<file path="config.mk">
export PLATFORM = ihp-sg13g2
export DESIGN_NAME = alu_op_sequencer
export DESIGN_NICKNAME = d
export VERILOG_FILES = /design/src/rtl/alu_op_sequencer.sv
export SDC_FILE = /design/constraint.sdc
export NUM_CORES = 1
export LEC_CHECK = 0
export BUFFER_PORTS_ARGS = -buffer_cell sg13g2_buf_4
export CAP_MARGIN = 0
export CORE_MARGIN = 20
export CORE_UTILIZATION = 40
export CTS_BUF_LIST = sg13g2_buf_8
export DETAILED_ROUTE_END_ITERATION = 8
export HOLD_SLACK_MARGIN = 0.05
export PLACE_DENSITY = 0.58
export SLEW_MARGIN = 30
export SYNTH_ARGS = -nofsm -noshare
export SYNTH_HDL_FRONTEND = slang
export SYNTH_SLANG_ARGS = --single-unit
</file>
<file path="constraint.sdc">
create_clock -name clk -period 2.35 [get_ports clk]
set_input_delay 0.235 -clock clk [delete_from_list [all_inputs] [get_ports clk]]
set_output_delay 0.235 -clock clk [all_outputs]
set_load 0.01 [all_outputs]
</file>
<file path="src/rtl/alu_op_sequencer.sv">
// Bring-up driver for the 8-bit ALU: walks opcodes 0..OP_LAST on one operand pair,
// captures each result and checks it against a built-in golden model.
module alu_op_sequencer #(
    parameter int         SETTLE_CYCLES = 1,
    parameter logic [2:0] OP_LAST       = 3'b110
) (
    input  logic       clk,
    input  logic       rst,
    input  logic       start,
    input  logic [7:0] a_in,
    input  logic [7:0] b_in,
    output logic [7:0] alu_a,
    output logic [7:0] alu_b,
    output logic [2:0] alu_op,
    input  logic [7:0] alu_out,
    output logic       res_valid,
    output logic [2:0] res_op,
    output logic [7:0] res_data,
    output logic [7:0] res_expected,
    output logic       mismatch,
    output logic [3:0] err_count,
    output logic       busy,
    output logic       done
);

    typedef enum logic [1:0] {IDLE, DRIVE, REPORT, FINISH} state_t;

    localparam logic [3:0] SLAST = 4'(SETTLE_CYCLES - 1);

    state_t     state, state_nx;
    logic [3:0] cnt;
    logic [7:0] golden;
    logic       settled;

    assign settled = (cnt == SLAST);

    always_comb begin
        golden = 8'h00;
        unique case (alu_op)
            3'b000:  golden = ~alu_a;
            3'b001:  golden = alu_a | alu_b;
            3'b010:  golden = alu_a ^ alu_b;
            3'b011:  golden = alu_a & alu_b;
            3'b100:  golden = {4'b0, alu_a[3:0]} * {4'b0, alu_b[3:0]};
            3'b101:  golden = alu_a + alu_b;
            3'b110:  golden = alu_a - alu_b;
            default: golden = 8'h00;
        endcase
    end

    always_comb begin
        state_nx  = state;
        res_valid = 1'b0;
        busy      = 1'b0;
        done      = 1'b0;
        unique case (state)
            IDLE: begin
                if (start) state_nx = DRIVE;
            end
            DRIVE: begin
                busy = 1'b1;
                if (settled) state_nx = REPORT;
            end
            REPORT: begin
                busy      = 1'b1;
                res_valid = 1'b1;
                state_nx  = (alu_op == OP_LAST) ? FINISH : DRIVE;
            end
            FINISH: begin
                done     = 1'b1;
                state_nx = IDLE;
            end
            default: state_nx = IDLE;
        endcase
    end

    assign mismatch = res_valid && (res_data != res_expected);

    always_ff @(posedge clk) begin
        if (rst) state <= IDLE;
        else     state <= state_nx;
    end

    always_ff @(posedge clk) begin
        if (rst) begin
            alu_a        <= 8'h00;
            alu_b        <= 8'h00;
            alu_op       <= 3'b000;
            res_op       <= 3'b000;
            res_data     <= 8'h00;
            res_expected <= 8'h00;
            err_count    <= 4'd0;
            cnt          <= 4'd0;
        end else begin
            unique case (state)
                IDLE: begin
                    if (start) begin
                        alu_a     <= a_in;
                        alu_b     <= b_in;
                        alu_op    <= 3'b000;
                        err_count <= 4'd0;
                        cnt       <= 4'd0;
                    end
                end
                DRIVE: begin
                    if (settled) begin
                        res_data     <= alu_out;
                        res_expected <= golden;
                        res_op       <= alu_op;
                        cnt          <= 4'd0;
                    end else begin
                        cnt <= cnt + 4'd1;
                    end
                end
                REPORT: begin
                    if (mismatch && err_count != 4'd15)
                        err_count <= err_count + 4'd1;
                    if (alu_op != OP_LAST)
                        alu_op <= alu_op + 3'd1;
                end
                default: begin
                end
            endcase
        end
    end

endmodule

</file>
==> results.txt, run 1 <==
Post-layout min period -> 2.08 ns
WL Metal2 -> 7890 µm
Result of the run -> finished, final reports clean
Buffer type at the clock tree root -> sg13g2_buf_8
Residual antenna-violating net count after detailed routing -> 0
Number of flip-flops and latches in the synthesized netlist -> 48
Hold buffers post-CTS -> 0
Pwr/cell area -> 246 nW/µm²
Start point of the critical path -> alu_op[2]$_SDFFE_PP0P_
Highest net fanout along the worst path -> 7
Slew of the pin with the lowest slew margin -> 0.512 ns
Worst setup slack for register-to-register paths -> 0.27 ns
Yosys warns -> 1
Cell count after synthesis -> 533
Post-synthesis cell type with the largest combined area -> sg13g2_dfrbpq_1
Vias per cell -> 5.88
Number of global-route vias before repair -> 3955
Initial core utilization -> 41.1%
RSZ-0062 raised after global routing -> no
Area share of the leading cell type in the synthesized netlist -> 34.0%
Metal3 wirelength from detailed routing -> 7340 µm
Number of CTS-inserted buffers -> 9
CP required -> 2.40 ns
Library cell with the highest instance count after synthesis -> sg13g2_nand2_1
Ports -> 73
Final setup vio count -> 0
DP Wirelength -> 12800 µm
Type of the setup path with the least slack -> reg -> reg
Pre-CTS setup slack -> 0.310 ns
Sequential group share of total power -> 57.3%
DIE AREA -> 29400 µm²
Final-layout setup total negative slack -> 0 ns
Post-synthesis cell area -> 6920 µm²
Crit path setup slack, layout -> 0.267 ns
Layout Skew -> 0.00450 ns
Worst hold margin -> 0.225 ns
Cell types occupying the most area after synthesis -> sg13g2_dfrbpq_1, sg13g2_nand2_1, sg13g2_a21oi_1, sg13g2_o21ai_1, sg13g2_xnor2_1
Layout overhead on the synthesized area -> 21.7%
Reg-to-Reg End -> res_expected[7]$_SDFFE_PP0P_
Pin count of the biggest net entering global routing -> 9
Startpoint of the worst-slack reg-to-reg timing path -> alu_op[2]$_SDFFE_PP0P_
Post-CTS Setup Inserts -> 0
Switching share of total power -> 22.0%
Post-route core utilization -> 50.0%
Reg clk slew, reported paths -> 0.03 ns
Worst vdd ir -> 2770 µV
Commonest register cell after synthesis -> sg13g2_dfrbpq_1
Global routing Metal2 resource utilization -> 17.8%
Worst-case clock buffer depth -> 2
Number of cells upsized or downsized after cts -> 0
Count of buffers from port buffering -> 72
Sinks on Clock Net -> 48
Initial antenna violation count -> 0
Die height -> 171 µm
Total Power -> 2.07 mW
Gate power share -> 19.1%
Standard-cell rows -> 34
Max transition margin -> 79.6%
Detail Route Metal4 WL -> 398 µm
Synthesized area per cell -> 13.0 µm²
Worst hold path type -> in -> reg
Maximum clock frequency -> 480 MHz
Final period utilization -> 88.7%
Number of inserted diodes -> 0
Busiest layer in global routing -> Metal2
TritonCTS clock tree -> done
Clock network power share -> 23.7%
GRT Metal3 Usage -> 12.0%
Number of unique standard cell types used by synthesis -> 31
Internal -> 1.61 mW
Final hold vios -> 0
Number of search-and-repair iterations in the first detailed-routing pass -> 4
Startpoint class of the critical path -> flip-flop
Endpoint type of the worst setup path -> flip-flop
GRT Util Overall -> 7.32%
CTS H-Tree Depth -> 3
DRC violation total after the first TritonRoute iteration -> 147
Total DRC errors in the routed layout -> 0
Core area -> 16800 µm²
Metal4 Resource Use GR -> 0.0941%
Clock latency on the worst-skew pair -> 0.17 ns
Part of the Yosys area used for sequential elements -> 34.0%
Wire length reported by the detailed router -> 15600 µm
P_sw -> 456 µW
Layout cell share with drive strength beyond 1 -> 12.6%
Max Cap Violations -> 0
Pins over their fanout limit -> 0
Fin. max-slew vios -> 0
Capture point of the critical path -> res_expected[7]$_SDFFE_PP0P_
Vias after detailed routing -> 3879
Placer Congestion -> 0.523
Number of tap cells inserted -> 0
Most instantiated cells after synthesis -> sg13g2_nand2_1, sg13g2_a21oi_1, sg13g2_dfrbpq_1, sg13g2_o21ai_1, sg13g2_buf_1
Drt wl/cell -> 23.7 µm
Remaining global-route overflow -> 0
R2R cell count -> 10
Arrival time of data at the critical path endpoint -> 2.13 ns
Final-stage net count -> 689
Die X -> 171 µm
Wire length of the first global-routing pass -> 24700 µm
P_leak -> 561 nW
power by group through the flow:
stage / sequential, mW / clock, mW / combinational (mW)
3_3_place_gp: 1.20 / 0 / 0.393
4_1_cts: 1.19 / 0.507 / 0.395
6_report: 1.19 / 0.490 / 0.395
3_5_place_dp: 1.20 / 0 / 0.393
2_1_floorplan: 1.19 / 0 / 0.262
5_1_grt: 1.19 / 0.533 / 0.438
worst min path at each step:
stage,cells after the start,from,to,slack (ns)
floorplan,2,cnt[3]$_SDFFE_PP0P_,cnt[3]$_SDFFE_PP0P_,0.29
global placement,2,res_op[1]$_SDFFE_PP0P_,res_op[1]$_SDFFE_PP0P_,0.30
detailed placement,2,err_count[3]$_SDFFE_PP0P_,err_count[3]$_SDFFE_PP0P_,0.29
CTS,2,rst,alu_op[1]$_SDFFE_PP0P_,0.22
global route,3,a_in[3],alu_a[3]$_SDFFE_PP0P_,0.22
finish,2,rst,alu_op[1]$_SDFFE_PP0P_,0.22
layer usage:
layer	share of wire, %	vias to the layer above
Metal1	-	2062
Metal5	0	-
Metal3	47	67
Metal4	2.5	0
Metal2	50	1750
layout make-up:
type	count	area (µm²)
tie	48	348
inverter	18	98.0
timing repair buffer	120	1400
clock buffer	9	212
fill	1046	8430
multi-input combinational	417	4010
sequential	48	2350
placed cells by master, fill, tap and decap left out:
cell type / instances
sg13g2_nand2_1: 91
sg13g2_buf_4: 72
sg13g2_a21oi_1: 68
sg13g2_dfrbpq_1: 48
sg13g2_tiehi: 48
sg13g2_o21ai_1: 47
sg13g2_buf_1: 47
sg13g2_nor2_1: 35
sg13g2_xnor2_1: 24
sg13g2_nor3_1: 23
sg13g2_inv_1: 18
sg13g2_nand3_1: 17
sg13g2_and2_1: 16
sg13g2_xor2_1: 15
sg13g2_a221oi_1: 15
sg13g2_nand2b_1: 10
sg13g2_a21o_1: 9
sg13g2_buf_8: 9
sg13g2_nand3b_1: 7
sg13g2_a22oi_1: 7
sg13g2_or2_1: 6
sg13g2_nor2b_1: 5
sg13g2_nand4_1: 5
sg13g2_nor4_1: 4
sg13g2_mux2_1: 4
sg13g2_and3_1: 3
sg13g2_or4_1: 2
sg13g2_and4_1: 2
sg13g2_nand2_2: 1
sg13g2_or3_1: 1
sg13g2_buf_2: 1
critical path: stages (launching register included):
cell and delay (ns):
sg13g2_dfrbpq_1 0.24, sg13g2_nand3b_1 0.32, sg13g2_buf_2 0.19, sg13g2_nand2_2 0.04, sg13g2_xnor2_1 0.22, sg13g2_a221oi_1 0.14
sg13g2_o21ai_1 0.23, sg13g2_nand3_1 0.15, sg13g2_a221oi_1 0.22, sg13g2_or4_1 0.14, sg13g2_nand3_1 0.07
flip-flops by register name, indices dropped and copies added, names as in the netlist:
name / cells
alu_op: 3
err_count: 4
res_expected: 8
alu_a: 8
alu_b: 8
res_data: 8
res_op: 3
state: 2
cnt: 4
kinds of logic (layout without fill, tap and decap cells):
family / count (synthesis) / count (layout) / share of synthesized area (%)
DFF: 48 / 48 / 34.0
other: 1 / 48 / 0.105
buffers and inverters: 67 / 147 / 7.92
AOI/OAI and AO/OA: 146 / 146 / 21.0
xor gates and xnor gates: 39 / 39 / 8.18
muxes: 4 / 4 / 1.05
and+or+nand+nor: 228 / 228 / 27.8
per-stage QoR:
step | std cells | instance area (µm²)
2_1_floorplan | 580 | 7260
5_1_grt | 660 | 8420
6_report | 660 | 8420
4_1_cts | 660 | 8420
3_3_place_gp | 651 | 8200
3_5_place_dp | 651 | 8200
(Power assumes the default switching activity.)
==> inputs of run 2 (changes only) <==
BUFFER_PORTS_ARGS = -buffer_cell sg13g2_buf_2   (was -buffer_cell sg13g2_buf_4)
SKIP_LAST_GASP = 1   (was default)
==> run 2 against run 1 <==
Net effect:
- hold slack gained 0.0068 ns
- via count grew 0.82%
- cell area shrank 4.6%
- setup slack lost 0.012 ns
- flip-flop and latch count is the same
- maximum frequency shrank 0.57%
- critical path depth is the same
- sequential share of layout area grew 1.4 points
- die area is the same
- sequential power is essentially flat
- clock power grew 1%
- register-to-register slack is essentially flat
- critical path type unchanged
- critical endpoint unchanged
- largest cell class unchanged
==> results.txt, run 2 (synthesized netlist as in run 1, its figures left out) <==
Max Cap Violations -> 0 (unchanged)
Sinks on Clock Net -> 48 (unchanged)
Layout filler cell count -> 1073 (+2.6%)
GRT Util Overall -> 7.29% (-0.027 points)
RSZ-0062 raised after global routing -> no
Ports -> 73 (unchanged)
Reg clk slew, reported paths -> 0.03 ns (about the same)
Total DRC errors in the routed layout -> 0 (unchanged)
Final period utilization -> 89.2% (+0.51 points)
Final setup vio count -> 0 (unchanged)
Metal3 wirelength from detailed routing -> 7530 µm (+2.5%)
Final hold vios -> 0 (unchanged)
Slew of the pin with the lowest slew margin -> 0.411 ns (-0.101 ns)
Fin. max-slew vios -> 0 (unchanged)
Initial core utilization -> 41.1% (unchanged)
DP Wirelength -> 12800 µm (+0.20%)
Post-CTS Setup Inserts -> 0 (unchanged)
Commonest non-fill, non-tap cell in the layout -> sg13g2_nand2_1
R2R cell count -> 10 (unchanged)
Worst setup slack for register-to-register paths -> 0.25 ns (about the same)
Capture point of the critical path -> res_expected[7]$_SDFFE_PP0P_
Worst-case clock buffer depth -> 2 (unchanged)
Standard-cell rows -> 34 (unchanged)
Reg-to-Reg End -> res_expected[7]$_SDFFE_PP0P_
Max transition margin -> 83.6% (+4.0 points)
Layout overhead on the synthesized area -> 16.1%
Layout Skew -> 0.00579 ns (+0.00128 ns)
Vias per cell -> 5.93 (+0.82%)
TritonCTS clock tree -> done
DIE AREA -> 29400 µm² (unchanged)
Result of the run -> finished, final reports clean
Number of search-and-repair iterations in the first detailed-routing pass -> 4 (unchanged)
Commonest non-fill, non-tap cells in the layout -> sg13g2_nand2_1, sg13g2_buf_2, sg13g2_a21oi_1
P_leak -> 576 nW (+2.6%)
Dpl cell area -> 7810 µm² (-4.7%)
Layout cell share with drive strength beyond 1 -> 12.9% (+0.30 points)
Number of tap cells inserted -> 0 (unchanged)
Wire length of the first global-routing pass -> 24800 µm (+0.23%)
Post-route cell area -> 8030 µm² (-4.6%)
Number of global-route vias before repair -> 3972 (+0.43%)
Number of inserted diodes -> 0 (unchanged)
Residual antenna-violating net count after detailed routing -> 0 (unchanged)
CTS H-Tree Depth -> 3 (unchanged)
Number of cells upsized or downsized after cts -> 0 (unchanged)
Detail Route Metal4 WL -> 528 µm (+33%)
Startpoint of the worst-slack reg-to-reg timing path -> alu_op[2]$_SDFFE_PP0P_
Vias after detailed routing -> 3911 (+0.82%)
Pin count of the biggest net entering global routing -> 9 (unchanged)
Placer Congestion -> 0.527 (+0.75%)
WL Metal2 -> 7600 µm (-3.8%)
Startpoint class of the critical path -> flip-flop
Post-route core utilization -> 47.7% (-2.3 points)
CP required -> 2.40 ns (about the same)
Worst vdd ir -> 3400 µV (+23%)
DRC violation total after the first TritonRoute iteration -> 176 (+20%)
Maximum clock frequency -> 477 MHz (-0.57%)
Clock latency on the worst-skew pair -> 0.18 ns (about the same)
Initial antenna violation count -> 0 (unchanged)
Core area -> 16800 µm² (unchanged)
Pins over their fanout limit -> 0 (unchanged)
Highest net fanout along the worst path -> 7 (unchanged)
Endpoint type of the worst setup path -> flip-flop
Wire length reported by the detailed router -> 15700 µm (+0.12%)
Drt wl/cell -> 23.7 µm (+0.12%)
Post-layout min period -> 2.10 ns (+0.0120 ns)
Final-stage net count -> 689 (unchanged)
Buffer type at the clock tree root -> sg13g2_buf_8
Start point of the critical path -> alu_op[2]$_SDFFE_PP0P_
Type of the setup path with the least slack -> reg -> reg
Die height -> 171 µm (unchanged)
Die X -> 171 µm (unchanged)
Worst hold path type -> in -> reg
Arrival time of data at the critical path endpoint -> 2.15 ns (+0.02 ns)
Pwr/cell area -> 255 nW/µm² (+3.7%)
Final-layout setup total negative slack -> 0 ns (unchanged)
Count of buffers from port buffering -> 72 (unchanged)
Remaining global-route overflow -> 0 (unchanged)
Number of CTS-inserted buffers -> 9 (unchanged)
Hold buffers post-CTS -> 0 (unchanged)
==> run 2: layout make-up <==
type	count	area [µm²]	share of cell area (%)
Tie cell	48	348	4.34
Clock buffer	9	212	2.64
Multi-Input combinational cell	417	4010	50.0
Sequential cell	48	2350	29.3
Timing Repair Buffer	120	1010	12.5
Inverter	18	98.0	1.22
==> run 2: where the power goes <==
group          internal, mW  switching (mW)
sequential             1.16          0.0298
combinational         0.151           0.217
clock                 0.282           0.214
==> run 2: layer usage <==
layer | GRT usage (%) | vias up | share of wire [%]
Metal1 | - | 2065 | -
Metal4 | 0.251 | 0 | 3.4
Metal5 | 0 | - | 0
Metal2 | 17.2 | 1770 | 49
Metal3 | 12.3 | 76 | 48
==> run 2: critical path, stage by stage, from the launching register on <==
cell and delay (ns):
sg13g2_dfrbpq_1 0.22, sg13g2_nand3b_1 0.15, sg13g2_buf_1 0.18, sg13g2_nand2_1 0.08
sg13g2_a221oi_1 0.33, sg13g2_a221oi_1 0.18, sg13g2_o21ai_1 0.25, sg13g2_nand3_1 0.15
sg13g2_a221oi_1 0.23, sg13g2_or4_1 0.15, sg13g2_nand3_1 0.07
==> run 2: per-stage QoR <==
step	std cells	hold slack (ns)	total power [mW]	setup WS, ns
floorplan	580	0.286	1.45	0.653
global placement	651	0.290	1.56	0.410
detailed placement	651	0.295	1.56	0.283
CTS	660	0.217	2.07	0.283
global route	660	0.220	2.14	0.0962
finish	660	0.231	2.05	0.255
==> run 2: worst min-delay path by stage <==
| stage | startpoint | end | slack (ns) | depth (start not counted) |
|---|---|---|---|---|
| floorplan | cnt[3]$_SDFFE_PP0P_ | cnt[3]$_SDFFE_PP0P_ | 0.29 | 2 |
| global route | alu_out[7] | res_data[7]$_SDFFE_PP0P_ | 0.22 | 3 |
| CTS | b_in[4] | alu_b[4]$_SDFFE_PP0P_ | 0.22 | 3 |
| detailed placement | res_op[2]$_SDFFE_PP0P_ | res_op[2]$_SDFFE_PP0P_ | 0.30 | 2 |
| finish | a_in[1] | alu_a[1]$_SDFFE_PP0P_ | 0.23 | 3 |
| global placement | res_op[2]$_SDFFE_PP0P_ | res_op[2]$_SDFFE_PP0P_ | 0.29 | 2 |
==> inputs of run 3 (changes only) <==
MAX_ROUTING_LAYER = Metal4   (was default)
==> run 3 against run 2 <==
Net effect:
- hold slack about the same
- sequential power about the same
- flip-flop and latch count is the same
- cell area unchanged
- clock power hardly changed
- core utilization is the same
- first-iteration DRC count rose by 16%
- largest power group unchanged
==> results.txt, run 3 (synthesized netlist as in run 1, its figures left out) <==
CP required -> 2.40 ns (about the same)
GRT Metal3 Usage -> 12.2% (-0.096 points)
Slew of the pin with the lowest slew margin -> 0.416 ns (+0.00484 ns)
Highest net fanout along the worst path -> 7 (unchanged)
Final setup vio count -> 0 (unchanged)
Sinks on Clock Net -> 48 (unchanged)
DIE AREA -> 29400 µm² (unchanged)
Vias after detailed routing -> 3925 (+0.36%)
Pwr/cell area -> 255 nW/µm² (about the same)
Max stage delay cell, worst path -> sg13g2_a221oi_1
Die height -> 171 µm (unchanged)
Number of tap cells inserted -> 0 (unchanged)
Global routing Metal2 resource utilization -> 17.3% (+0.17 points)
Post-CTS Setup Inserts -> 0 (unchanged)
Number of global-route vias before repair -> 3981 (+0.23%)
Layout overhead on the synthesized area -> 16.1% (unchanged)
Post-layout min period -> 2.09 ns (-0.000424 ns)
Worst setup slack for register-to-register paths -> 0.26 ns (about the same)
Worst hold path type -> in -> reg
Fin. max-slew vios -> 0 (unchanged)
Count of buffers from port buffering -> 72 (unchanged)
Core area -> 16800 µm² (unchanged)
Commonest non-fill, non-tap cells in the layout -> sg13g2_nand2_1, sg13g2_buf_2, sg13g2_a21oi_1
Number of cells upsized or downsized after cts -> 0 (unchanged)
Biggest cell delay along the critical path -> 0.33 ns (about the same)
Hold buffers post-CTS -> 0 (unchanged)
Drt wl/cell -> 23.8 µm (+0.42%)
Initial core utilization -> 41.1% (unchanged)
Max transition margin -> 83.4% (-0.19 points)
Metal4 Resource Use GR -> 0.251% (unchanged)
GRT Util Overall -> 10.1% (+2.8 points)
Startpoint class of the critical path -> flip-flop
Remaining global-route overflow -> 0 (unchanged)
Placer Congestion -> 0.653 (+24%)
CTS H-Tree Depth -> 3 (unchanged)
Wire length reported by the detailed router -> 15700 µm (+0.42%)
Reg clk slew, reported paths -> 0.03 ns (about the same)
Die X -> 171 µm (unchanged)
Number of inserted diodes -> 0 (unchanged)
Reg-to-Reg End -> res_expected[7]$_SDFFE_PP0P_
Pins over their fanout limit -> 0 (unchanged)
Number of CTS-inserted buffers -> 9 (unchanged)
DRC violation total after the first TritonRoute iteration -> 205 (+16%)
Wire length of the first global-routing pass -> 24800 µm (+0.21%)
Number of search-and-repair iterations in the first detailed-routing pass -> 4 (unchanged)
Standard-cell rows -> 34 (unchanged)
Worst hold stages -> 3 (unchanged)
Startpoint of the worst-slack reg-to-reg timing path -> alu_op[2]$_SDFFE_PP0P_
Hold path start -> a_in[6]
R2R cell count -> 10 (unchanged)
TritonCTS clock tree -> done
Final-layout setup total negative slack -> 0 ns (unchanged)
Endpoint type of the worst setup path -> flip-flop
Capture point of the critical path -> res_expected[7]$_SDFFE_PP0P_
CP Cell Sequence -> nand3b_1, buf_1, nand2_1, a221oi_1, a221oi_1, o21ai_1, nand3_1, a221oi_1, or4_1, nand3_1
Detail Route Metal4 WL -> 437 µm (-17%)
Dpl cell area -> 7810 µm² (unchanged)
Critical path's top delay family -> compound AO/OA/AOI/OAI gates
P_leak -> 576 nW (unchanged)
Final period utilization -> 89.1% (about the same)
Arrival time of data at the critical path endpoint -> 2.15 ns (about the same)
Start point of the critical path -> alu_op[2]$_SDFFE_PP0P_
Metal3 wirelength from detailed routing -> 7540 µm (+0.21%)
Initial antenna violation count -> 0 (unchanged)
RSZ-0062 raised after global routing -> no
Ports -> 73 (unchanged)
Total DRC errors in the routed layout -> 0 (unchanged)
Max Cap Violations -> 0 (unchanged)
Commonest non-fill, non-tap cell in the layout -> sg13g2_nand2_1
Pin count of the biggest net entering global routing -> 9 (unchanged)
Number of gates on the worst path with buffers counted -> 10 (unchanged)
Combined buffer and inverter count along the critical path -> 1 (unchanged)
Final-stage net count -> 689 (unchanged)
Busiest layer in global routing -> Metal2
Dominant cell type by count on the critical path -> sg13g2_a221oi_1
Clock latency on the worst-skew pair -> 0.18 ns (about the same)
Layout cell share with drive strength beyond 1 -> 12.9% (unchanged)
Worst-case clock buffer depth -> 2 (unchanged)
Final hold vios -> 0 (unchanged)
Type of the setup path with the least slack -> reg -> reg
Residual antenna-violating net count after detailed routing -> 0 (unchanged)
Maximum clock frequency -> 477 MHz (about the same)
DP Wirelength -> 12800 µm (unchanged)
Layout Skew -> 0.00582 ns (+0.0000307 ns)
Buffer type at the clock tree root -> sg13g2_buf_8
Post-route cell area -> 8030 µm² (unchanged)
Vias per cell -> 5.95 (+0.36%)
WL Metal2 -> 7740 µm (+1.8%)
Worst vdd ir -> 3410 µV (+0.53%)
Result of the run -> finished, final reports clean
## run 3: routing by layer
layer   up-vias  share of wire [%]
Metal4        0                2.8
Metal1     2063                  -
Metal2     1786                 49
Metal5        -                  0
Metal3       76                 48
## run 3: final cells by class
cell class,instances,area [µm²]
repair buffers,120,1010
inverters,18,98.0
multi-input cells,417,4010
flip-flops and latches,48,2350
clock buffers,9,212
tie cells,48,348
fillers,1073,8810
## run 3: power breakdown
group | internal, mW | switching (mW)
sequential | 1.16 | 0.0296
combinational | 0.151 | 0.217
clock | 0.282 | 0.215
## run 3: how the worst min path moves through the flow
stage / slack (ns) / to
floorplan: 0.29 / cnt[3]$_SDFFE_PP0P_
global placement: 0.29 / res_op[2]$_SDFFE_PP0P_
detailed placement: 0.30 / res_op[2]$_SDFFE_PP0P_
CTS: 0.22 / alu_b[4]$_SDFFE_PP0P_
global route: 0.22 / res_data[7]$_SDFFE_PP0P_
finish: 0.23 / alu_a[6]$_SDFFE_PP0P_
## run 3: tightest hold or removal path, stage by stage
cell and delay, ns:
sg13g2_buf_2 0.06, sg13g2_nand2_1 0.03, sg13g2_a21oi_1 0.05
## run 3: stage by stage
step | util [%] | setup WS, ns | hold slack, ns | cells | total power [mW]
finish | 47.7 | 0.255 | 0.231 | 660 | 2.05
global route | 47.7 | 0.0962 | 0.220 | 660 | 2.14
CTS | 47.7 | 0.283 | 0.217 | 660 | 2.07
detailed placement | 46.4 | 0.283 | 0.295 | 651 | 1.56
global placement | 46.4 | 0.410 | 0.290 | 651 | 1.56
floorplan | - | 0.653 | 0.286 | 580 | 1.45
